===== src/rtl/stream_to_axi4_burst_writer_if.sv =====
// rtl/stream_to_axi4_burst_writer_if.sv - stream input and AXI4 write-channel bundle
interface stream_to_axi4_burst_writer_if #(
  parameter int DATA_W = 32,
  parameter int ADDR_W = 32
);
  logic [DATA_W-1:0]   s_axis_tdata;
  logic                s_axis_tvalid;
  logic                s_axis_tlast;
  logic                s_axis_tready;

  logic [ADDR_W-1:0]   m_axi_awaddr;
  logic [7:0]          m_axi_awlen;
  logic [2:0]          m_axi_awsize;
  logic [1:0]          m_axi_awburst;
  logic                m_axi_awvalid;
  logic                m_axi_awready;

  logic [DATA_W-1:0]   m_axi_wdata;
  logic [DATA_W/8-1:0] m_axi_wstrb;
  logic                m_axi_wlast;
  logic                m_axi_wvalid;
  logic                m_axi_wready;

  logic [1:0]          m_axi_bresp;
  logic                m_axi_bvalid;
  logic                m_axi_bready;

  modport master (
    input  s_axis_tdata, s_axis_tvalid, s_axis_tlast,
    output s_axis_tready,
    output m_axi_awaddr, m_axi_awlen, m_axi_awsize, m_axi_awburst, m_axi_awvalid,
    input  m_axi_awready,
    output m_axi_wdata, m_axi_wstrb, m_axi_wlast, m_axi_wvalid,
    input  m_axi_wready,
    input  m_axi_bresp, m_axi_bvalid,
    output m_axi_bready
  );

  modport slave (
    output s_axis_tdata, s_axis_tvalid, s_axis_tlast,
    input  s_axis_tready,
    input  m_axi_awaddr, m_axi_awlen, m_axi_awsize, m_axi_awburst, m_axi_awvalid,
    output m_axi_awready,
    input  m_axi_wdata, m_axi_wstrb, m_axi_wlast, m_axi_wvalid,
    output m_axi_wready,
    output m_axi_bresp, m_axi_bvalid,
    input  m_axi_bready
  );
endinterface


===== src/rtl/stream_to_axi4_burst_writer.sv =====
// rtl/stream_to_axi4_burst_writer.sv - buffers a stream and writes it as INCR bursts into a wrapping region
module stream_to_axi4_burst_writer #(
  parameter int                DATA_W       = 32,
  parameter int                ADDR_W       = 32,
  parameter int                MAX_BURST    = 16,
  parameter int                FIFO_DEPTH   = 32,
  parameter logic [ADDR_W-1:0] BASE_ADDR    = ADDR_W'(32'h8000_0000),
  parameter int                REGION_BYTES = 4096
) (
  input  logic        clk,
  input  logic        reset_n,
  input  logic        enable,
  stream_to_axi4_burst_writer_if.master bus,
  output logic        busy,
  output logic        err_sticky,
  output logic [15:0] burst_count
);

  localparam int BYTES    = DATA_W / 8;
  localparam int SIZE_LOG = $clog2(BYTES);
  localparam int PTR_W    = $clog2(FIFO_DEPTH);
  localparam int CNT_W    = PTR_W + 1;
  localparam logic [ADDR_W-1:0] REGION_END = BASE_ADDR + ADDR_W'(REGION_BYTES);

  typedef enum logic [1:0] {IDLE, AW, W, B} state_t;

  state_t            state;
  logic [ADDR_W-1:0] addr;
  logic [7:0]        awlen_r;
  logic [7:0]        beat_cnt;
  logic              awvalid_r;
  logic              in_w;
  logic              bready_r;

  logic [DATA_W:0]   mem [FIFO_DEPTH];
  logic [PTR_W-1:0]  wr_ptr;
  logic [PTR_W-1:0]  rd_ptr;
  logic [CNT_W-1:0]  count;
  logic              tlast_held;
  logic              full;
  logic              empty;
  logic              push;
  logic              pop;
  logic [DATA_W:0]   head;

  logic [12:0]       bytes_left;
  logic [15:0]       beats_to_4k;
  logic [15:0]       count_x;
  logic [15:0]       thresh;
  logic [15:0]       burst_len;
  logic              launch;
  logic              wlast_int;
  logic [ADDR_W-1:0] adv_addr;

  assign full  = (count == CNT_W'(FIFO_DEPTH));
  assign empty = (count == '0);
  assign head  = mem[rd_ptr];

  assign bus.s_axis_tready = reset_n && enable && !full && !tlast_held;
  assign push = bus.s_axis_tvalid && bus.s_axis_tready;
  assign pop  = bus.m_axi_wvalid && bus.m_axi_wready;

  // Burst length never crosses a 4 KB page and never exceeds what is buffered.
  assign bytes_left  = 13'd4096 - {1'b0, addr[11:0]};
  assign beats_to_4k = 16'(bytes_left >> SIZE_LOG);
  assign count_x     = 16'(count);
  assign thresh      = (16'(MAX_BURST) < beats_to_4k) ? 16'(MAX_BURST) : beats_to_4k;
  assign burst_len   = (count_x < thresh) ? count_x : thresh;
  assign launch      = enable && ((count_x >= thresh) || (tlast_held && count_x != 16'd0));

  assign wlast_int = (beat_cnt == awlen_r);
  assign adv_addr  = addr + ((ADDR_W'(awlen_r) + ADDR_W'(1)) << SIZE_LOG);

  assign bus.m_axi_awaddr  = addr;
  assign bus.m_axi_awlen   = awlen_r;
  assign bus.m_axi_awsize  = 3'(SIZE_LOG);
  assign bus.m_axi_awburst = 2'b01;
  assign bus.m_axi_awvalid = awvalid_r;
  assign bus.m_axi_wdata   = head[DATA_W-1:0];
  assign bus.m_axi_wstrb   = '1;
  assign bus.m_axi_wlast   = in_w && wlast_int;
  assign bus.m_axi_wvalid  = in_w && !empty;
  assign bus.m_axi_bready  = bready_r;

  assign busy = (state != IDLE) || !empty;

  always_ff @(posedge clk) begin
    if (push) begin
      mem[wr_ptr] <= {bus.s_axis_tlast, bus.s_axis_tdata};
    end
  end

  always_ff @(posedge clk) begin
    if (!reset_n) begin
      wr_ptr     <= '0;
      rd_ptr     <= '0;
      count      <= '0;
      tlast_held <= 1'b0;
    end else begin
      if (push) begin
        wr_ptr <= wr_ptr + PTR_W'(1);
      end
      if (pop) begin
        rd_ptr <= rd_ptr + PTR_W'(1);
      end
      count <= count + CNT_W'(push) - CNT_W'(pop);
      // Acceptance is blocked while held, so set and clear never coincide.
      if (push && bus.s_axis_tlast) begin
        tlast_held <= 1'b1;
      end else if (pop && head[DATA_W]) begin
        tlast_held <= 1'b0;
      end
    end
  end

  always_ff @(posedge clk) begin
    if (!reset_n) begin
      state       <= IDLE;
      addr        <= BASE_ADDR;
      awlen_r     <= 8'd0;
      beat_cnt    <= 8'd0;
      awvalid_r   <= 1'b0;
      in_w        <= 1'b0;
      bready_r    <= 1'b0;
      burst_count <= 16'd0;
      err_sticky  <= 1'b0;
    end else begin
      case (state)
        IDLE: begin
          if (launch) begin
            state     <= AW;
            awvalid_r <= 1'b1;
            awlen_r   <= 8'(burst_len - 16'd1);
          end
        end
        AW: begin
          if (bus.m_axi_awready) begin
            state     <= W;
            awvalid_r <= 1'b0;
            in_w      <= 1'b1;
            beat_cnt  <= 8'd0;
          end
        end
        W: begin
          if (pop) begin
            beat_cnt <= beat_cnt + 8'd1;
            if (wlast_int) begin
              state    <= B;
              in_w     <= 1'b0;
              bready_r <= 1'b1;
            end
          end
        end
        B: begin
          if (bus.m_axi_bvalid) begin
            state       <= IDLE;
            bready_r    <= 1'b0;
            burst_count <= burst_count + 16'd1;
            if (bus.m_axi_bresp != 2'b00) begin
              err_sticky <= 1'b1;
            end
            addr <= (adv_addr == REGION_END) ? BASE_ADDR : adv_addr;
          end
        end
        default: state <= IDLE;
      endcase
    end
  end

endmodule


===== src/flat_wrapper.sv =====
// flat-port wrapper written by rule: the top's interface ports become plain ports
module stream_to_axi4_burst_writer_flat 
#(
  parameter int                DATA_W       = 32,
  parameter int                ADDR_W       = 32,
  parameter int                MAX_BURST    = 16,
  parameter int                FIFO_DEPTH   = 32,
  parameter logic [ADDR_W-1:0] BASE_ADDR    = ADDR_W'(32'h8000_0000),
  parameter int                REGION_BYTES = 4096
)
  (clk, reset_n, enable, busy, err_sticky, burst_count, bus_s_axis_tdata, bus_s_axis_tvalid, bus_s_axis_tlast, bus_s_axis_tready, bus_m_axi_awaddr, bus_m_axi_awlen, bus_m_axi_awsize, bus_m_axi_awburst, bus_m_axi_awvalid, bus_m_axi_awready, bus_m_axi_wdata, bus_m_axi_wstrb, bus_m_axi_wlast, bus_m_axi_wvalid, bus_m_axi_wready, bus_m_axi_bresp, bus_m_axi_bvalid, bus_m_axi_bready);
  stream_to_axi4_burst_writer_if #(.DATA_W(DATA_W), .ADDR_W(ADDR_W)) bus_i ();
  input  logic clk;
  input  logic reset_n;
  input  logic enable;
  output logic busy;
  output logic err_sticky;
  output logic [15:0] burst_count;
  input wire logic [$bits(bus_i.s_axis_tdata)-1:0] bus_s_axis_tdata;
  input wire logic [$bits(bus_i.s_axis_tvalid)-1:0] bus_s_axis_tvalid;
  input wire logic [$bits(bus_i.s_axis_tlast)-1:0] bus_s_axis_tlast;
  output wire logic [$bits(bus_i.s_axis_tready)-1:0] bus_s_axis_tready;
  output wire logic [$bits(bus_i.m_axi_awaddr)-1:0] bus_m_axi_awaddr;
  output wire logic [$bits(bus_i.m_axi_awlen)-1:0] bus_m_axi_awlen;
  output wire logic [$bits(bus_i.m_axi_awsize)-1:0] bus_m_axi_awsize;
  output wire logic [$bits(bus_i.m_axi_awburst)-1:0] bus_m_axi_awburst;
  output wire logic [$bits(bus_i.m_axi_awvalid)-1:0] bus_m_axi_awvalid;
  input wire logic [$bits(bus_i.m_axi_awready)-1:0] bus_m_axi_awready;
  output wire logic [$bits(bus_i.m_axi_wdata)-1:0] bus_m_axi_wdata;
  output wire logic [$bits(bus_i.m_axi_wstrb)-1:0] bus_m_axi_wstrb;
  output wire logic [$bits(bus_i.m_axi_wlast)-1:0] bus_m_axi_wlast;
  output wire logic [$bits(bus_i.m_axi_wvalid)-1:0] bus_m_axi_wvalid;
  input wire logic [$bits(bus_i.m_axi_wready)-1:0] bus_m_axi_wready;
  input wire logic [$bits(bus_i.m_axi_bresp)-1:0] bus_m_axi_bresp;
  input wire logic [$bits(bus_i.m_axi_bvalid)-1:0] bus_m_axi_bvalid;
  output wire logic [$bits(bus_i.m_axi_bready)-1:0] bus_m_axi_bready;
  assign bus_i.s_axis_tdata = bus_s_axis_tdata;
  assign bus_i.s_axis_tvalid = bus_s_axis_tvalid;
  assign bus_i.s_axis_tlast = bus_s_axis_tlast;
  assign bus_s_axis_tready = bus_i.s_axis_tready;
  assign bus_m_axi_awaddr = bus_i.m_axi_awaddr;
  assign bus_m_axi_awlen = bus_i.m_axi_awlen;
  assign bus_m_axi_awsize = bus_i.m_axi_awsize;
  assign bus_m_axi_awburst = bus_i.m_axi_awburst;
  assign bus_m_axi_awvalid = bus_i.m_axi_awvalid;
  assign bus_i.m_axi_awready = bus_m_axi_awready;
  assign bus_m_axi_wdata = bus_i.m_axi_wdata;
  assign bus_m_axi_wstrb = bus_i.m_axi_wstrb;
  assign bus_m_axi_wlast = bus_i.m_axi_wlast;
  assign bus_m_axi_wvalid = bus_i.m_axi_wvalid;
  assign bus_i.m_axi_wready = bus_m_axi_wready;
  assign bus_i.m_axi_bresp = bus_m_axi_bresp;
  assign bus_i.m_axi_bvalid = bus_m_axi_bvalid;
  assign bus_m_axi_bready = bus_i.m_axi_bready;
  stream_to_axi4_burst_writer #(.DATA_W(DATA_W), .ADDR_W(ADDR_W), .MAX_BURST(MAX_BURST), .FIFO_DEPTH(FIFO_DEPTH), .BASE_ADDR(BASE_ADDR), .REGION_BYTES(REGION_BYTES)) u_core (.clk(clk), .reset_n(reset_n), .enable(enable), .bus(bus_i), .busy(busy), .err_sticky(err_sticky), .burst_count(burst_count));
endmodule

===== config.mk =====
export PLATFORM = ihp-sg13g2
export DESIGN_NAME = stream_to_axi4_burst_writer_flat
export DESIGN_NICKNAME = d
export VERILOG_FILES = /design/src/rtl/stream_to_axi4_burst_writer_if.sv /design/src/rtl/stream_to_axi4_burst_writer.sv /design/src/flat_wrapper.sv
export SDC_FILE = /design/constraint.sdc
export NUM_CORES = 1
export LEC_CHECK = 0
export BUFFER_PORTS_ARGS = -buffer_cell sg13g2_buf_1
export CAP_MARGIN = 20
export CORE_UTILIZATION = 55
export CTS_BUF_LIST = sg13g2_buf_8
export DETAILED_ROUTE_END_ITERATION = 16
export PLACE_DENSITY = 0.82
export RECOVER_POWER = 50
export SETUP_SLACK_MARGIN = 0.02
export SYNTH_ARGS = -nofsm -noshare
export SYNTH_HDL_FRONTEND = slang
export SYNTH_SLANG_ARGS = --single-unit

===== constraint.sdc =====
create_clock -name clk -period 2.9 [get_ports clk]
set_input_delay 0.435 -clock clk [delete_from_list [all_inputs] [get_ports clk]]
set_output_delay 0.435 -clock clk [all_outputs]
set_load 0.01 [all_outputs]

==> metrics <==
status complete, but fails checks; failing checks fanout limit; Avg WL per Cell 34.4 um; Core Util, Final 0.631; worst reg2reg startpoint u_core.count[3]; Least-Margin Pin Slew 0.614 ns; Worst path depth 7; cts hold-fix bufs 0; count of cell types in the netlist 42; Worst Path Max Fanout 8; Starting Density 0.556; Area growth syn-to-layout 13.5%; dominant synthesized flop cell dfrbpq_1; most frequent cell after synthesis dfrbpq_1; reg2reg end u_core.mem[30][25]; CP required 2.47 ns; Max Cap Viol 0; die height 458 um; Place WS 0.251 ns; Vias roughly 31,000; part of the cycle the worst path needs 0.916; pins over their fanout limit 1; Worst Skew 0.0177 ns; share of cells above drive strength 1 0.0597; top cell family by delay on the critical path buffers and inverters; DR top layer Metal5; Clock transition at path regs 0.03 ns; synthesized area per cell 27.3 um^2; HP Class in2reg; pwr dens around 290 nW/um^2; Pleak ~4800 nW; CP max stage cell dfrbpq_2; crit path launch type flop; CTS root buf buf_8; PortBufs 134; DRT iter0 DRCs 1,521; wl on Metal2 92,300 um; gpl congestion 0.466; IO Count roughly 150; Metal4 WL 3280 um; Via density 6.05; TAP cells 0; Final Hold Violating Endpoints 0; largest area contributor in the netlist dfrbpq_1; global-route wire length before repair 266,000 um; Metal3 wire len 82,200 um; Final Setup Violations 0; Pwr Total 32.4 mW; Synth warnings 1; Gate Count Post-Synth 3,616; VDD IR max 5290 uV; largest net degree at the start of global routing 17; Synth area leaders dfrbpq_1 57%, mux2_1 20%, mux4_1 12%; fin. max-slew vios 0; Worst path max stage delay 0.34 ns; H-tree levels 5; critical-path cell list buf_8, buf_2, buf_2, mux4_1, mux4_1, mux2_1, buf_1; post-synthesis sequential area ratio 0.568; vias in the first global route 33,900; GRT Util Overall 0.108; final antenna-violating net count 0; # rows around 110; drt first pass iters 4; WHS 0.198 ns; number of synthesized register bits 1,143; fin crit period 2.66 ns; nets@finish 5,190; Worst Reg-to-Reg Cells 9; TritonCTS Buffers approximately 190; Post-Syn Area between 90,000 and 100,000 um^2; Worst setup endpoint bus_m_axi_wdata[20]; Max-slew headroom 0.755; critical path type reg2out; WP buf/inv 4; clock tree sinks roughly 1,100; Post-DP HPWL 133,000 um; Final Worst Setup Slack 0.244 ns; fmax 377 MHz; Reg2Reg Setup Slack 0.41 ns; WP data arrival 2.22 ns; critical path endpoint category output pin; Clock Latency Late Sink 0.46 ns; CTS tree built; antenna cells 0; Die ar. 210,000 um^2; Clock Path Buffers 4; initial antenna violation count 0; RSZ-0062 raised after global routing no; die width 458 um; Commonest cells post-synth 1,143 x dfrbpq_1, 1,091 x mux2_1, 315 x mux4_1, 244 x buf_1, 114 x nor2_1; setup TNS 0 ns; top-area cell type share of the netlist area 0.568; # DRC 0; Post-Route WL 178,000 um; remaining global-route overflow 0; core area between 150,000 and 200,000 um^2
sequential cells by signal (all words and copies together), names as in the netlist, named ones only:
name	count
u_core.mem	1056
u_core.tlast_held	1
u_core.beat_cnt	8
u_core.rd_ptr	5
u_core.bus.m_axi_awlen	5
u_core.count	6
u_core.bus.m_axi_bready	1
u_core.bus.m_axi_awvalid	1
u_core.err_sticky	1
u_core.wr_ptr	5
u_core.bus.m_axi_awaddr	30
u_core.burst_count	16
u_core.state	2
u_core.in_w	1
cell type report:
type,instances,area (um^2)
Clock buffer,207,4880
Clock inverter,1,5.44
Fill cell,7954,65500
Inverter,32,176
Multi-Input combinational cell,1980,37400
Sequential cell,1143,56000
Tie cell,1154,8380
Timing Repair Buffer,645,5050
layer usage:
| layer | global-route usage | vias up |
|---|---|---|
| Metal1 | - | 16200 |
| Metal5 | 0 | - |
| Metal4 | 0.00173 | 2 |
| Metal3 | 0.182 | 479 |
| Metal2 | 0.253 | 14500 |
timing repair:
| action | in CTS | in global routing |
|---|---|---|
| endpoints found under the hold margin | 0 | 0 |
| pin swaps | 0 | 0 |
| gates resized for setup | 1 | 2 |
| setup buffers | 0 | 0 |
| endpoints found under the setup margin | 20 | 11 |
per-stage QoR:
stage | instance area, um^2 | instances
after floorplan | 107000 | 4768
final | 112000 | 5162
after global routing | 112000 | 5162
after global placement | 107000 | 4954
after CTS | 112000 | 5162
after detailed placement | 107000 | 4954
cell families after synthesis:
group           share of synthesized area
compound gates                     0.0109
xor+xnor                           0.0119
buf+inv                            0.0516
flops                               0.568
mux                                 0.323
other cells                      0.000147
simple gates                       0.0346
cells in the final DEF, fill, tap and decap left out, drive strengths merged, types with 36 or more instances in the layout:
cell type and instances:
a21oi 36, nand2 94, tiehi 1149, xnor2 62, nor2 118, mux4 315
nand3 38, mux2 1092, dfrbpq 1143, buf 852, o21ai 43
worst min path at each step:
stage | from | to | slack [ns] | cells past startpoint
2_1_floorplan | u_core.err_sticky | u_core.err_sticky | 0.29 | 2
3_3_place_gp | u_core.err_sticky | u_core.err_sticky | 0.28 | 2
3_5_place_dp | u_core.err_sticky | u_core.err_sticky | 0.29 | 2
4_1_cts | reset_n | u_core.bus.m_axi_awaddr[31] | 0.13 | 2
5_1_grt | bus_s_axis_tdata[26] | u_core.mem[27][26] | 0.12 | 2
6_report | reset_n | u_core.bus.m_axi_awaddr[31] | 0.20 | 2
power by group:
| group | switching [mW] | internal, mW | total (mW) |
|---|---|---|---|
| logic | 0.701 | 0.546 | 1.25 |
| clock network | 4.06 | 5.26 | 9.32 |
| registers | 0.121 | 21.7 | 21.9 |
| total | 4.88 | 27.5 | 32.4 |
Power figures use the tool's default switching activity.
